`src/rtl/clk_div_prog.sv`:
```
// clk_div_prog -- multi-channel, runtime-programmable clock divider.
//
// Each channel divides the core clock by its own divisor D (2..2^WIDTH-1),
// producing a divided clock clk_out and a one-cycle tick at the start of
// every period. Divisor writes issued while a channel runs are held pending
// and applied only at the next period boundary, so periods never truncate.
//
// Optional feature macro: CLK_DIV_PROG_DUTY50_EN
//   When defined, each channel adds a falling-edge flop so odd divisors
//   produce a 50% duty clk_out. When undefined, odd D gives H high, H+1 low.
//
// Ports:
//   clk          in   core clock (rising edge; falling edge for duty stage)
//   reset        in   asynchronous, active-high reset
//   enable       in   [CHANNELS]        per-channel run request
//   div_wr       in   [CHANNELS]        per-channel divisor write strobe
//   div_in       in   [CHANNELS*WIDTH]  divisor values, channel i at [i*WIDTH +: WIDTH]
//   clk_out      out  [CHANNELS]        divided clocks
//   tick         out  [CHANNELS]        one-cycle pulse at the start of each period
//   div_pending  out  [CHANNELS]        a written divisor waits for the next boundary

module clk_div_prog #(
  parameter int WIDTH     = 8,
  parameter int CHANNELS  = 2,
  parameter int DIV_RESET = 12
) (
  input  logic                      clk,
  input  logic                      reset,
  input  logic [CHANNELS-1:0]       enable,
  input  logic [CHANNELS-1:0]       div_wr,
  input  logic [CHANNELS*WIDTH-1:0] div_in,
  output logic [CHANNELS-1:0]       clk_out,
  output logic [CHANNELS-1:0]       tick,
  output logic [CHANNELS-1:0]       div_pending
);

  typedef enum logic {
    S_IDLE = 1'b0,
    S_RUN  = 1'b1
  } state_e;

  for (genvar g = 0; g < CHANNELS; g++) begin : g_ch

    state_e           state_q, state_d;
    logic [WIDTH-1:0] count_q, count_d;
    logic [WIDTH-1:0] d_act_q, d_act_d;
    logic [WIDTH-1:0] d_pend_q, d_pend_d;
    logic             pend_v_q, pend_v_d;
    logic             pos_q, pos_d;
    logic             tick_q, tick_d;

    logic [WIDTH-1:0] wr_val;
    logic [WIDTH-1:0] d_new;
    logic             wrap;
    logic             start;
    logic             stop;

    assign wr_val = div_in[g*WIDTH +: WIDTH];

    // Last cycle of the current period; the next edge starts a new one.
    assign wrap  = (state_q == S_RUN) && (count_q == d_act_q - WIDTH'(1));
    // Divisor governing the period that begins after this edge.
    assign d_new = (wrap && pend_v_q) ? d_pend_q : d_act_q;
    assign start = (state_q == S_IDLE) && enable[g] && (d_act_q >= WIDTH'(2));
    // Stopping is only ever decided at a wrap, so the high phase is never cut.
    assign stop  = wrap && (!enable[g] || (d_new < WIDTH'(2)));

    // State register.
    // NOTE: all sequential state uses non-blocking assignments so every flop
    // samples pre-edge values regardless of statement order.
    always_ff @(posedge clk or posedge reset) begin
      if (reset) begin
        state_q  <= S_IDLE;
        count_q  <= '0;
        d_act_q  <= WIDTH'(DIV_RESET);
        d_pend_q <= '0;
        pend_v_q <= 1'b0;
        pos_q    <= 1'b0;
        tick_q   <= 1'b0;
      end else begin
        state_q  <= state_d;
        count_q  <= count_d;
        d_act_q  <= d_act_d;
        d_pend_q <= d_pend_d;
        pend_v_q <= pend_v_d;
        pos_q    <= pos_d;
        tick_q   <= tick_d;
      end
    end

    // Next-state logic: state, counter and divisor bookkeeping.
    always_comb begin
      // NOTE: every output gets a default first so no path leaves a latch.
      state_d  = state_q;
      count_d  = count_q;
      d_act_d  = d_act_q;
      d_pend_d = d_pend_q;
      pend_v_d = pend_v_q;
      unique case (state_q)
        S_IDLE: begin
          count_d = '0;
          // A value written on the stopping wrap is folded in while idle.
          if (pend_v_q) begin
            d_act_d  = d_pend_q;
            pend_v_d = 1'b0;
          end
          if (div_wr[g]) d_act_d = wr_val;
          if (start)     state_d = S_RUN;
        end
        S_RUN: begin
          count_d = wrap ? '0 : count_q + WIDTH'(1);
          if (wrap && pend_v_q) begin
            d_act_d  = d_pend_q;
            pend_v_d = 1'b0;
          end
          // A write on the wrap edge becomes pending for the following wrap.
          if (div_wr[g]) begin
            d_pend_d = wr_val;
            pend_v_d = 1'b1;
          end
          if (stop) begin
            state_d = S_IDLE;
            count_d = '0;
          end
        end
        default: state_d = S_IDLE;
      endcase
    end

    // Output logic: next values of the clk_out and tick flops.
    always_comb begin
      pos_d  = 1'b0;
      tick_d = 1'b0;
      unique case (state_q)
        S_IDLE: begin
          pos_d  = start;
          tick_d = start;
        end
        S_RUN: begin
          if (!stop) begin
            tick_d = wrap;
            pos_d  = (count_d < (d_new >> 1));
          end
        end
        default: ;
      endcase
    end

    assign tick[g]        = tick_q;
    assign div_pending[g] = pend_v_q;

`ifdef CLK_DIV_PROG_DUTY50_EN
    // Half-cycle stretch: extends the high phase by half a cycle; only
    // meaningful for odd divisors, so it is gated off for even ones.
    logic half_q;

    always_ff @(negedge clk or posedge reset) begin
      if (reset) half_q <= 1'b0;
      else       half_q <= pos_q;
    end

    assign clk_out[g] = pos_q | (half_q & d_act_q[0]);
`else
    assign clk_out[g] = pos_q;
`endif

  end : g_ch

endmodule

```
`config.mk`:
```
export PLATFORM = asap7
export DESIGN_NAME = clk_div_prog
export DESIGN_NICKNAME = d
export VERILOG_FILES = /design/src/rtl/clk_div_prog.sv
export SDC_FILE = /design/constraint.sdc
export NUM_CORES = 1
export LEC_CHECK = 0
export ABC_AREA = 1
export BUFFER_PORTS_ARGS = -buffer_cell BUFx2_ASAP7_75t_R
export CORE_MARGIN = 1
export CORE_UTILIZATION = 50
export CORNER = WC
export DETAILED_ROUTE_END_ITERATION = 7
export PLACE_DENSITY = 0.81
export SKIP_LAST_GASP = 1
export SYNTH_ARGS = -nofsm -noshare
export SYNTH_HDL_FRONTEND = slang
export SYNTH_SLANG_ARGS = --single-unit
export TNS_END_PERCENT = 50
```
`constraint.sdc`:
```
# times in ps, capacitances in fF
create_clock -name clk -period 600 [get_ports clk]
set_input_delay 0 -clock clk [delete_from_list [all_inputs] [get_ports clk]]
set_output_delay 0 -clock clk [all_outputs]
set_load 2 [all_outputs]
```
# Yosys cells after proc, flatten, opt, wreduce, memory -nomap -nowiden
# Cells that the tools add are included.
word_totals:
  reg_bits: 56
  inputBits: 22
  out_inout_bits: 6
  word_cells: 82
op_classes:
  add_sub_neg: 4
  n_lt_le_gt_ge: 6
  n_eq_ne: 6
  n_mux: 34
  n_bitwise: 2
  n_reduce_logical: 16
op_table:
  columns: ["op", "n"]
  rows:
  - ["two-way mux 8 bit", 10]
  - ["case mux 8 bit (2 select lines)", 4]
  - ["adder 8 x 1 -> 8 bit (second input constant)", 2]
  - ["== test 8 bit", 2]
  - [">= comparator 8 x 2 -> 1 bit (second input constant)", 2]
  - ["< comparator 8 x 2 -> 1 bit (second input constant)", 2]
  - ["< comparator 8 x 7 -> 1 bit", 2]
  - ["case mux 1 bit (2 select lines)", 8]
  - ["subtractor 8 x 1 -> 8 bit (second input constant)", 2]
  - ["two-way mux 1 bit", 12]
  - ["logical AND 1 bit", 10]
  - ["!= test 3 x 2 -> 1 bit (second input constant)", 2]
  - ["!= test 3 bit (second input constant)", 2]
  - ["AND reduction 2 bit", 2]
  - ["zero test 1 bit", 2]
  - ["logical OR 1 bit", 2]
  - ["inverter 1 bit", 2]

# Logic depth before layout (Yosys ltp)
# Gate-level depths: netlist of run 1.
depth:
  ltp_word: 13
  depth_mapped: 19
  ltp_nobuf: 17

# Worst setup path after synthesis of run 1
# OpenSTA, ideal clock, no wires.
synth_path:
  path_kind: "register -> register"
  from: "register g_ch[1].d_act_q[2]"
  to: "register g_ch[1].pos_q"
  setup_time_ps: 35.5
  t_arrival_ps: 602.5
  required_ps: 564.5
  slack_ps: -38.0
  path_stages_with_launch: 17
  path_buffers: 0
  period_less_slack_ps: 638.0
  path_cell_list: "DFFASRHQNx1 NAND2x2 INVx2 NAND2x1 NAND2x1 XOR2x2 NAND2x1 NOR2x1 NAND3x2 INVx3 NOR2x1 NOR2x1 NAND2x1 NOR2x1 AOI21x1 AOI21x1 NOR2x2"
synth_via:
  elab_chain_len: 13
  elab_cells_between_ends: 16
  classes_between: "add/sub (1); order compare (3); eq/ne (1); mux (6); reduce/logical (5)"
synth_rtl:
  columns: ["element", "line_no", "rtl"]
  rows:
  - ["from (decl)", "46", "logic [WIDTH-1:0] d_act_q, d_act_d;"]
  - ["from (signal assigned)", "75", "d_act_q <= WIDTH'(DIV_RESET);"]
  - ["from (signal assigned)", "83", "d_act_q <= d_act_d;"]
  - ["subtractor 8 x 1 -> 8 bit", "61", "assign wrap = (state_q == S_RUN) && (count_q == d_act_q - WIDTH'(1));"]
  - ["== test 8 bit", "61", null]
  - ["logical AND 1 bit", "61", null]
  - ["logical AND 1 bit", "63", "assign d_new = (wrap && pend_v_q) ? d_pend_q : d_act_q;"]
  - ["two-way mux 8 bit", "63", null]
  - ["< comparator 8 x 2 -> 1 bit", "66", "assign stop = wrap && (!enable[g] || (d_new < WIDTH'(2)));"]
  - ["logical OR 1 bit", "66", null]
  - ["logical AND 1 bit", "66", null]
  - ["two-way mux 8 bit", "121", "if (stop) begin"]
  - ["case mux 8 bit (2 select lines)", "99", "unique case (state_q)"]
  - ["< comparator 8 x 7 -> 1 bit", "142", "pos_d = (count_d < (d_new >> 1));"]
  - ["two-way mux 1 bit", "140", "if (!stop) begin"]
  - ["case mux 1 bit (2 select lines) *", "134", "unique case (state_q)"]
  - ["net g_ch[1].pos_d", "49", "logic pos_q, pos_d;"]
  - ["to (signal assigned)", "86", "pos_q <= pos_d;"]
  - ["to (decl)", "49", null]
# Mark *: on every way through the listed nets, which the timed path passes. The rest lies on a longest branch.
# A chain may end at the register's enable or synchronous reset.

# Final worst setup path of run 1
layout_path:
  from: "register g_ch[0].d_act_q[1]"
  to: "register g_ch[0].pos_q"
layout_via:
  elab_chain_len: 13
  elab_cells_between_ends: 16
  classes_between: "add/sub (1); order compare (3); eq/ne (1); mux (6); reduce/logical (5)"
layout_rtl:
  columns: ["element", "line_no"]
  rows:
  - ["from (decl)", "46"]
  - ["from (signal assigned)", "75"]
  - ["from (signal assigned)", "83"]
  - ["subtractor 8 x 1 -> 8 bit", "61"]
  - ["== test 8 bit", "61"]
  - ["logical AND 1 bit", "61"]
  - ["logical AND 1 bit", "63"]
  - ["two-way mux 8 bit", null]
  - ["< comparator 8 x 2 -> 1 bit", "66"]
  - ["logical OR 1 bit", "66"]
  - ["logical AND 1 bit", "66"]
  - ["two-way mux 8 bit", "121"]
  - ["case mux 8 bit (2 select lines)", "99"]
  - ["< comparator 8 x 7 -> 1 bit", "142"]
  - ["two-way mux 1 bit", "140"]
  - ["case mux 1 bit (2 select lines) *", "134"]
  - ["net g_ch[0].pos_d", "49"]
  - ["to (signal assigned)", "86"]
  - ["to (decl)", "49"]
# Marked as above.

==> results of run 1 <==
## synth_stat cells, types with 2 or more instances
| library cell | count | area [sq um] |
|---|---|---|
| AO221x1_ASAP7_75t_R | 14 | 2.04 |
| BUFx3_ASAP7_75t_R | 2 | 0.175 |
| AOI211x1_ASAP7_75t_R | 2 | 0.350 |
| NAND2x2_ASAP7_75t_R | 4 | 0.583 |
| AND5x1_ASAP7_75t_R | 2 | 0.233 |
| BUFx6f_ASAP7_75t_R | 4 | 0.583 |
| NAND2x1_ASAP7_75t_R | 79 | 6.91 |
| DFFASRHQNx1_ASAP7_75t_R | 56 | 21.2 |
| OAI21x1_ASAP7_75t_R | 38 | 4.43 |
| OA211x2_ASAP7_75t_R | 13 | 1.52 |
| BUFx2_ASAP7_75t_R | 18 | 1.31 |
| AND2x2_ASAP7_75t_R | 16 | 1.40 |
| NOR3x1_ASAP7_75t_R | 10 | 1.60 |
| AND2x4_ASAP7_75t_R | 3 | 0.437 |
| NOR2x1_ASAP7_75t_R | 86 | 7.52 |
| INVx1_ASAP7_75t_R | 83 | 3.63 |
| OA21x2_ASAP7_75t_R | 2 | 0.204 |
| INVx2_ASAP7_75t_R | 7 | 0.408 |
| NAND3x1_ASAP7_75t_R | 13 | 2.08 |
| AND3x1_ASAP7_75t_R | 7 | 0.612 |
| XNOR2x2_ASAP7_75t_R | 5 | 0.802 |
| AO32x1_ASAP7_75t_R | 3 | 0.350 |
| NOR2x2_ASAP7_75t_R | 4 | 0.583 |
| OR3x1_ASAP7_75t_R | 4 | 0.350 |
| AOI21x1_ASAP7_75t_R | 39 | 4.55 |
| XOR2x2_ASAP7_75t_R | 25 | 4.01 |
| AO21x1_ASAP7_75t_R | 22 | 1.92 |
## power groups by stage
stage	Combinational, mW	Clock [mW]	Sequential, mW
5_1_grt	0.585	0.0492	0.153
3_5_place_dp	0.513	0	0.153
3_3_place_gp	0.505	0	0.152
4_1_cts	0.539	0.0470	0.150
2_1_floorplan	0.405	0	0.150
6_report	0.561	0.0465	0.151
## worst max-delay path, cell delays in order (launching register included)
cell and delay, ps:
DFFASRHQNx1_ASAP7_75t_R 121, NAND2x2_ASAP7_75t_R 47, NOR2x2_ASAP7_75t_R 34, BUFx3_ASAP7_75t_R 35, NAND3x1_ASAP7_75t_R 27, AND2x2_ASAP7_75t_R 36
OAI21x1_ASAP7_75t_R 15, NOR2x1_ASAP7_75t_R 35, NAND3x1_ASAP7_75t_R 32, BUFx6f_ASAP7_75t_R 40, NOR2x1_ASAP7_75t_R 23, BUFx2_ASAP7_75t_R 35
OAI21x1_ASAP7_75t_R 15, NAND2x1_ASAP7_75t_R 26, NOR2x1_ASAP7_75t_R 23, NAND2x1_ASAP7_75t_R 23, OAI21x1_ASAP7_75t_R 18, NOR2x1_ASAP7_75t_R 18
## what timing repair did
item | 4_1_cts | 5_1_grt
resized for setup | 14 | 22
setup buffers | 12 | 11
cloned | 1 | 1
endpoints found under the setup margin | 7 | 11
pin swaps | 22 | 46
endpoints found under the hold margin | 81 | 0
hold buffers | 54 | 0
## cell type report
class / instances / area (sq um)
tie: 56 / 2.45
timing repair buffer: 206 / 15.7
sequential: 56 / 21.2
fill: 603 / 45.9
multi-input combinational: 395 / 44.4
clock buffer: 7 / 0.787
clock inverter: 1 / 0.0729
tap: 86 / 2.51
inverter: 91 / 4.24
## how the worst max path moves through the flow
stage / slack [ps] / to / startpoint / cells after the start
after floorplan: -35 / g_ch[1].pos_q$_DFF_PP0_ / g_ch[1].d_act_q[2]$_DFFE_PP1P_ / 16
after global placement: -28 / g_ch[1].pos_q$_DFF_PP0_ / g_ch[1].d_act_q[0]$_DFFE_PP0P_ / 17
after detailed placement: -37 / g_ch[1].pos_q$_DFF_PP0_ / g_ch[1].d_act_q[0]$_DFFE_PP0P_ / 18
after CTS: -18 / g_ch[1].pos_q$_DFF_PP0_ / g_ch[1].d_act_q[0]$_DFFE_PP0P_ / 19
after global routing: -46 / g_ch[0].pos_q$_DFF_PP0_ / g_ch[0].d_act_q[1]$_DFFE_PP0P_ / 17
final: -29 / g_ch[0].pos_q$_DFF_PP0_ / g_ch[0].d_act_q[1]$_DFFE_PP0P_ / 17
## kinds of logic (layout without fill, tap and decap cells)
family | Yosys count | in the layout | synth area share [%]
buf+inv | 115 | 305 | 8.75
xor+xnor | 31 | 31 | 7.06
other cells | 1 | 56 | 0.0619
flops | 56 | 56 | 30.0
simple gates | 230 | 230 | 32.1
compound gates | 134 | 134 | 22.0
## state kept, by name (all words and copies together) (netlist names)
register       flops
g_ch.count_q      16
g_ch.d_act_q      16
g_ch.d_pend_q     16
g_ch.pend_v_q      2
g_ch.pos_q         2
g_ch.state_q       2
g_ch.tick_q        2
## metal layers
| layer | wire length, microns | global-route usage [%] |
|---|---|---|
| M2 | 544 | 23.6 |
| M3 | 785 | 20.2 |
| M4 | 191 | 1.83 |
| M5 | 24 | 1.71 |
| M6 | 0 | 0 |
| M7 | 0 | 0 |
## stage by stage
| step | instance area (sq um) | worst slack, ps |
|---|---|---|
| detailed placement | 83.4 | -37.2 |
| CTS | 89.9 | -18.2 |
| floorplan | 73.4 | -34.7 |
| global placement | 83.4 | -27.8 |
| global route | 91.4 | -46.3 |
| finish | 91.4 | -29.0 |
==> metrics, run 1 <==
vias in the first global route=5400; most frequent standard cell in the layout excluding fill and tap cells=BUFx2_ASAP7_75t_R; Antenna Violating Nets Remaining=0; number of diodes added for antenna fixing=0; Port Buf Inserts=27; vias post-DR=roughly 5700; final hold slack=about 0.006 ps; Setup crit start kind=flop; cell leakage power=between 900 and 1000 nW; Crit Path Category=flop to flop; Core Util, Final=66.6%; Crit Reg-Reg Startpoint=g_ch[0].d_act_q[1]$_DFFE_PP0P_; Tot Pwr=0.758 mW; RSZ-0062 raised after global routing=yes; die area=between 150 and 200 sq um; Initial Utilization=between 50% and 60%; worst setup skew after layout=roughly 7.7 ps; number of placed instances, taps included=811; max-slew violation count=0; number of placement rows=43; setup violation total in the final timing report=10; max_cap viols=0; reg-to-reg endpoint=g_ch[0].pos_q$_DFF_PP0_; WL/cell=1.72 microns; number of distinct library cell variants in the gate-level netlist after synthesis=33; worst max-slew margin expressed relative to the limit=24.3%; Post-Syn Area per Cell=0.125 sq um; synthesized netlist cell count=567; clock tree root buffer cell=BUFx4_ASAP7_75t_R; Worst Slack Setup Final=-29.0 ps; maximum resistive drop on vdd=2840 uV; most used flip-flop cell after synthesis=DFFASRHQNx1_ASAP7_75t_R; RD Place Congestion=0.604; critical path required time=666 ps; core footprint=137 sq um; async set-or-reset flop fraction in the synthesized netlist=100%; H-Tree Depth=2; total number of clock tree sinks=56; critical-path maximum fanout=6; number of I/O pins=28; Total Negative Setup Slacks=-152 ps; post-detailed-route via-to-cell ratio=6.38; synthesis warning total=1; Post-DP HPWL=between 1000 and 1500 microns; netlist area before placement=70.7 sq um; area growth from synthesis to layout=29.4%; number of synthesized register bits=56; fraction of final layout cells with drive strength greater than 1=about two fifths; share of the clock period used by the worst path=105%; number of nets at the end of the flow=833; CTS tree=built; total power per unit cell area=8290 nW/um^2; fraction of power consumed by sequential logic=19.9%; wire length of the first global-routing pass=roughly 2500 microns; post-route DRC violation count=0; worst path arrival time=about 700 ps; total iterations of the first detailed-routing run=4; Worst Reg-to-Reg Cells=17; share of total power consumed by net switching=47.3%; clock tree buffer depth=2; final WL=1550 microns; share of total power in combinational logic=74.0%; total overflow reported by the global router=0; pin count of the biggest net entering global routing=45; Die Span X=13.9 microns; final period demand of the worst path=629 ps; result of the run=finished, violations left; class of the most critical hold timing path=input port to asynchronous set/reset pin; clock network latency to the later pin of the worst-skew pair=88 ps; violations in the final reports=negative setup slack; non-filler instance count after layout=~900; net load switching power=between 0.3 and 0.4 mW; count of final hold-check violations=0; count of routing violations after the opening detailed-route iteration=99; clock share of power=6.1%; post-CTS clock slew at the launch and capture registers of the worst setup and hold paths=46 ps; commonest cells after routing, fill and taps aside=185 x BUFx2_ASAP7_75t_R, 76 x INVx1_ASAP7_75t_R, 75 x NOR2x1_ASAP7_75t_R; clock buffers created by TritonCTS=5; endpoint class of the critical path=flop; floorplan die height=13.9 microns; max frequency=1590 MHz; setup slack, reg-to-reg=-29 ps; Tot GR Track Use=about a tenth; design internal power=0.398 mW; portion of the post-synthesis area used by sequential elements=30.0%; actual slew at the worst max-slew pin=242 ps
(Power assumes the default switching activity.)
==> run 2: changes to the inputs <==
--- a/config.mk
+++ b/config.mk
@@ -11,6 +11,8 @@
 export CORE_UTILIZATION = 50
 export CORNER = WC
+export CTS_CLUSTER_SIZE = 20
 export DETAILED_ROUTE_END_ITERATION = 7
 export PLACE_DENSITY = 0.81
+export SETUP_SLACK_MARGIN = 20.0
 export SKIP_LAST_GASP = 1
 export SYNTH_ARGS = -nofsm -noshare
==> constraint.sdc (replaced) <==
# times in ps, capacitances in fF
create_clock -name clk -period 600 [get_ports clk]
set_input_delay 120 -clock clk [delete_from_list [all_inputs] [get_ports clk]]
set_output_delay 120 -clock clk [all_outputs]
set_load 2 [all_outputs]
==> run 2 against run 1 <==
Flip-flop and latch count is the same. Wire length fell by 2.8%. Die area stayed put. The flow still finishes with violations (negative setup slack). Clock power decreased by 18%. Utilization down 2.7 points. First-iteration DRC count shrank 29%. Sequential power barely moved. Setup slack worse by 0.35 ps. Design area decreased by 4.0%. Final cell count down 5.7%. Clock skew is 0.84 ps higher. Critical path depth is 2 lower.
==> metrics, run 2 (synthesized netlist as in run 1, its figures left out) <==
result of the run=finished, violations left; violations in the final reports=negative setup slack; floorplan die height=13.9 microns; clock network latency to the later pin of the worst-skew pair=88 ps; clock tree root buffer cell=BUFx4_ASAP7_75t_R; post-detailed-route via-to-cell ratio=6.38; setup slack after placement=-36.3 ps; number of nets at the end of the flow=784; worst setup skew after layout=8.49 ps; Antenna Violating Nets Remaining=0; H-Tree Depth=2; critical path required time=660 ps; count of final hold-check violations=0; post-route DRC violation count=0; wire length of the first global-routing pass=2440 microns; Tot GR Track Use=9.73%; Worst Slack Setup Final=-29.4 ps; max frequency=1590 MHz; class of the most critical hold timing path=input port to flop; area of all placed cells without fillers=just under 90 sq um; die area=193 sq um; core footprint=~140 sq um; cell breakdown of the critical path=NAND2x2 -> NOR2x2 -> AND2x2 -> XOR2x2 -> INVx2 -> NAND3x1 -> NOR2x1 -> BUFx6f -> AOI21x1 -> NOR2x1 -> NAND2x1 -> NOR2x1 -> AOI21x1 -> AOI21x1 -> NOR2x1; number of diodes added for antenna fixing=0; endpoint class of the critical path=flop; Post-DP HPWL=1210 microns; Die Span X=approximately 14 microns; placed cell area=83.8 sq um; Crit path largest cell delay=125 ps; RSZ-0062 raised after global routing=yes; actual slew at the worst max-slew pin=230 ps; Initial Utilization=51.5%; total power per unit cell area=8470 nW/um^2; Setup crit start kind=flop; post-CTS clock slew at the launch and capture registers of the worst setup and hold paths=around 47 ps; CTS tree=built; vias post-DR=5406; non-filler instance count after layout=847; number of placed instances, taps included=817; setup violation total in the final timing report=7; Core Util, Final=63.9%; Port Buf Inserts=27; number of placement rows=43; Crit Path Category=flop to flop; number of inserted filler cells in the final layout=roughly 640; vias in the first global route=slightly above 5000; CTS hold repair buffers=0; max-slew violation count=0; count of routing violations after the opening detailed-route iteration=70; clock buffers created by TritonCTS=5; WL/cell=1.77 microns; share of the clock period used by the worst path=105%; pin count of the biggest net entering global routing=42; worst max-slew margin expressed relative to the limit=28.1%; total overflow reported by the global router=0; most frequent standard cell in the layout excluding fill and tap cells=BUFx2_ASAP7_75t_R; Most common cell on crit path=NOR2x1_ASAP7_75t_R; final WL=1500 microns; total number of clock tree sinks=56; maximum resistive drop on vdd=2630 uV; max_cap viols=0; setup slack, reg-to-reg=-29 ps; final period demand of the worst path=629 ps; fraction of final layout cells with drive strength greater than 1=35.1%; slowest CP cell=DFFASRHQNx1_ASAP7_75t_R; area growth from synthesis to layout=24.2%; total iterations of the first detailed-routing run=4; critical-path maximum fanout=6; RD Place Congestion=0.609; number of I/O pins=28; kind of cell adding the most delay to the critical path=simple AND/OR/NAND/NOR gates; largest registers in the final layout=g_ch.count_q: 16 flops, g_ch.d_act_q: 16 flops, g_ch.d_pend_q: 16 flops; commonest cells after routing, fill and taps aside=121 x BUFx2_ASAP7_75t_R, 78 x INVx1_ASAP7_75t_R, 74 x NAND2x1_ASAP7_75t_R, 74 x NOR2x1_ASAP7_75t_R; cell leakage power=903 nW; clock tree buffer depth=2; worst path arrival time=690 ps; count of buffer and inverter cells on the critical path=2
## run 2: worst register-to-register path: cells and delay by family, from the launching register on
kind                      cells  stage delay [ps]
AOI/OAI and AO/OA             3               84
xor gates and xnor gates      1               54
buffers and inverters         2               51
DFF                           1              125
and+or+nand+nor               9              290
## run 2: metrics by stage
stage	power, mW	TNS, ps	hold WS (ps)
final	0.744	-111	58.2
after global routing	0.773	-312	54.6
after CTS	0.729	-90.1	58.2
after detailed placement	0.669	-164	118
after global placement	0.659	-77.5	113
after floorplan	0.555	-84.7	109
## run 2: layout make-up
cell class / instances / area [sq um] / share of cell area, %
Multi-Input combinational cell: 395 / 44.4 / 50.6
Timing Repair Buffer: 157 / 12.4 / 14.1
Clock buffer: 5 / 0.510 / 0.581
Clock inverter: 1 / 0.0729 / 0.0831
Tap cell: 86 / 2.51 / 2.86
Sequential cell: 56 / 21.2 / 24.2
Inverter: 91 / 4.23 / 4.82
Tie cell: 56 / 2.45 / 2.79
## run 2: repair_timing
action / CTS / global route
pin swaps: 45 / 36
gates cloned: 1 / 0
setup buffers: 19 / 5
setup endpoints to repair: 10 / 14
gates resized for setup: 22 / 16
## run 2: layer usage
metal	share of wire, %	GRT usage (%)	wire length [microns]
M2	36	22.8	535
M3	51	20.5	769
M4	12	2.38	178
M5	1.3	1.50	19
M6	0	0	0
M7	0	0	0
## run 2: where the power goes
group | total [mW] | leakage (nW) | internal, mW | switching, mW
combinational | 0.554 | 756 | 0.256 | 0.298
clock | 0.0382 | 9.31 | 0.0125 | 0.0257
sequential | 0.151 | 138 | 0.119 | 0.0316
## run 2: worst paths after layout
kind | start | endpoint | cells past startpoint
setup / recovery | g_ch[0].d_act_q[1]$_DFFE_PP0P_ | g_ch[0].pos_q$_DFF_PP0_ | 15
hold / removal | div_in[10] | g_ch[1].d_pend_q[2]$_DFFE_PP0P_ | 2
setup reg to reg | g_ch[0].d_act_q[1]$_DFFE_PP0P_ | g_ch[0].pos_q$_DFF_PP0_ | 15
hold reg to reg | g_ch[1].d_pend_q[0]$_DFFE_PP0P_ | g_ch[1].d_act_q[0]$_DFFE_PP0P_ | 2
max in group asynchronous | reset | g_ch[0].count_q[6]$_DFF_PP0_ | 3
min in group asynchronous | reset | g_ch[1].d_pend_q[2]$_DFFE_PP0P_ | 2
==> run 3: changes to the inputs <==
Settings changed: MAX_ROUTING_LAYER set to M5.
==> run 3 against run 2 <==
The flow still finishes with violations (negative setup slack). Setup slack worse by 1.7 ps. Via count up 0.91%. Non-clock buffer count down 2. Utilization up 0.064 points. Final cell count unchanged.
==> metrics, run 3 (synthesized netlist as in run 1, its figures left out) <==
result of the run=finished, violations left; violations in the final reports=negative setup slack; clock tree buffer depth=2; number of placement rows=43; Port Buf Inserts=27; critical-path maximum fanout=6; design internal power=0.393 mW; total power per unit cell area=~8600 nW/um^2; post-CTS clock slew at the launch and capture registers of the worst setup and hold paths=48 ps; Crit Path Category=flop to flop; worst max-slew margin expressed relative to the limit=30.3%; endpoint class of the critical path=flop; final period demand of the worst path=around 630 ps; share of total power in combinational logic=73.5%; post-detailed-route via-to-cell ratio=~6.4; core footprint=137 sq um; Post-DP HPWL=approximately 1200 microns; clock tree root buffer cell=BUFx4_ASAP7_75t_R; Antenna Violating Nets Remaining=0; clock buffers created by TritonCTS=5; area growth from synthesis to layout=24.3%; Total Negative Setup Slacks=-140 ps; H-Tree Depth=2; total overflow reported by the global router=0; critical path required time=662 ps; setup violation total in the final timing report=6; Setup crit start kind=flop; max frequency=1580 MHz; share of total power consumed by net switching=47.7%; total number of clock tree sinks=56; share of the clock period used by the worst path=105%; count of final hold-check violations=0; maximum resistive drop on vdd=2630 uV; cell leakage power=908 nW; fraction of final layout cells with drive strength greater than 1=a little over a third; most frequent standard cell in the layout excluding fill and tap cells=BUFx2_ASAP7_75t_R; RD Place Congestion=0.708; die area=between 150 and 200 sq um; largest registers in the final layout=g_ch.count_q: 16 flops, g_ch.d_act_q: 16 flops, g_ch.d_pend_q: 16 flops; Die Span X=13.9 microns; worst setup skew after layout=roughly 8.3 ps; post-route DRC violation count=0; total area of multi-input combinational cells=44.3 sq um; number of inserted filler cells in the final layout=633; number of I/O pins=28; RSZ-0062 raised after global routing=yes; Tot Pwr=0.752 mW; final WL=1510 microns; net load switching power=0.359 mW; storage element area=21.2 sq um; wire length of the first global-routing pass=2550 microns; floorplan die height=~14 microns; vias post-DR=5455; total iterations of the first detailed-routing run=4; class of the most critical hold timing path=input port to flop; number of diodes added for antenna fixing=0; fraction of power consumed by sequential logic=20.0%; clock share of power=6.5%; CTS tree=built; final hold slack=55.0 ps; number of nets at the end of the flow=782; worst path arrival time=693 ps; clock network latency to the later pin of the worst-skew pair=89 ps; WL/cell=roughly 1.8 microns; actual slew at the worst max-slew pin=223 ps; Tot GR Track Use=13.1%; vias in the first global route=5282; Worst Slack Setup Final=-31.1 ps; pin count of the biggest net entering global routing=42; Initial Utilization=approximately half; count of routing violations after the opening detailed-route iteration=70; max-slew violation count=0; max_cap viols=0; commonest cells after routing, fill and taps aside=127 x BUFx2_ASAP7_75t_R, 79 x NOR2x1_ASAP7_75t_R, 78 x INVx1_ASAP7_75t_R
-- run 3: final cells by class --
class	instances	share of cell area (%)
multi-input combinational	395	50.5
sequential	56	24.2
timing repair buffer	155	13.9
inverter	91	4.81
tap	86	2.85
tie	56	2.79
clock buffer	7	0.979
clock inverter	1	0.0830
-- run 3: through the flow --
| step | cells | cell area (sq um) | setup WS (ps) | util, % |
|---|---|---|---|---|
| 6_report | 847 | 87.9 | -31.1 | 64.0 |
| 5_1_grt | 847 | 87.9 | -59.7 | 64.0 |
| 3_5_place_dp | 816 | 83.7 | -34.0 | 61.0 |
| 2_1_floorplan | 622 | 73.4 | -34.7 | - |
| 3_3_place_gp | 816 | 83.7 | -25.0 | 61.0 |
| 4_1_cts | 847 | 87.6 | -30.8 | 63.8 |
-- run 3: what timing repair did --
| item | in CTS | in global routing |
|---|---|---|
| setup endpoints to repair | 12 | 18 |
| gates resized for setup | 19 | 8 |
| hold buffers | 0 | 0 |
| pin swaps | 28 | 18 |
| setup buffers | 23 | 2 |
-- run 3: power by group through the flow --
| stage | clock network (mW) | registers, mW | logic (mW) |
|---|---|---|---|
| 6_report | 0.0487 | 0.150 | 0.553 |
| 5_1_grt | 0.0515 | 0.152 | 0.578 |
| 4_1_cts | 0.0488 | 0.150 | 0.547 |
| 3_5_place_dp | 0 | 0.152 | 0.517 |
| 3_3_place_gp | 0 | 0.152 | 0.507 |
| 2_1_floorplan | 0 | 0.150 | 0.405 |
-- run 3: metal layers --
metal,global-route usage (%),up-vias,wire length (microns)
M7,-,-,0
M6,-,0,0
M5,1.63,0,20
M4,1.68,26,161
M3,21.5,313,784
M2,23.8,2977,547
M1,-,2139,-
-- run 3: critical path, cell delays in order, from the launching register on --
cell	delay, ps
DFFASRHQNx1_ASAP7_75t_R	123
BUFx3_ASAP7_75t_R	44
BUFx2_ASAP7_75t_R	30
NAND2x1_ASAP7_75t_R	14
AND3x1_ASAP7_75t_R	47
INVx1_ASAP7_75t_R	19
NOR2x1_ASAP7_75t_R	24
NAND3x1_ASAP7_75t_R	19
NOR2x1_ASAP7_75t_R	34
NAND3x1_ASAP7_75t_R	28
BUFx6f_ASAP7_75t_R	40
NOR2x1_ASAP7_75t_R	26
NOR2x1_ASAP7_75t_R	29
NAND2x1_ASAP7_75t_R	29
NOR2x1_ASAP7_75t_R	27
AOI21x1_ASAP7_75t_R	29
AOI21x1_ASAP7_75t_R	24
NOR2x1_ASAP7_75t_R	19
-- run 3: final timing paths --
check / from / to / slack (ps) / cells past startpoint
hold reg to reg: g_ch[1].d_pend_q[0]$_DFFE_PP0P_ / g_ch[1].d_act_q[0]$_DFFE_PP0P_ / 108 / 2
setup / recovery: g_ch[0].d_act_q[0]$_DFFE_PP0P_ / g_ch[0].pos_q$_DFF_PP0_ / -31 / 17
min in group asynchronous: reset / g_ch[1].d_pend_q[2]$_DFFE_PP0P_ / 72 / 2
setup reg to reg: g_ch[0].d_act_q[0]$_DFFE_PP0P_ / g_ch[0].pos_q$_DFF_PP0_ / -31 / 17
max in group asynchronous: reset / g_ch[0].d_act_q[6]$_DFFE_PP0P_ / 369 / 3
hold / removal: div_in[10] / g_ch[1].d_pend_q[2]$_DFFE_PP0P_ / 55 / 2
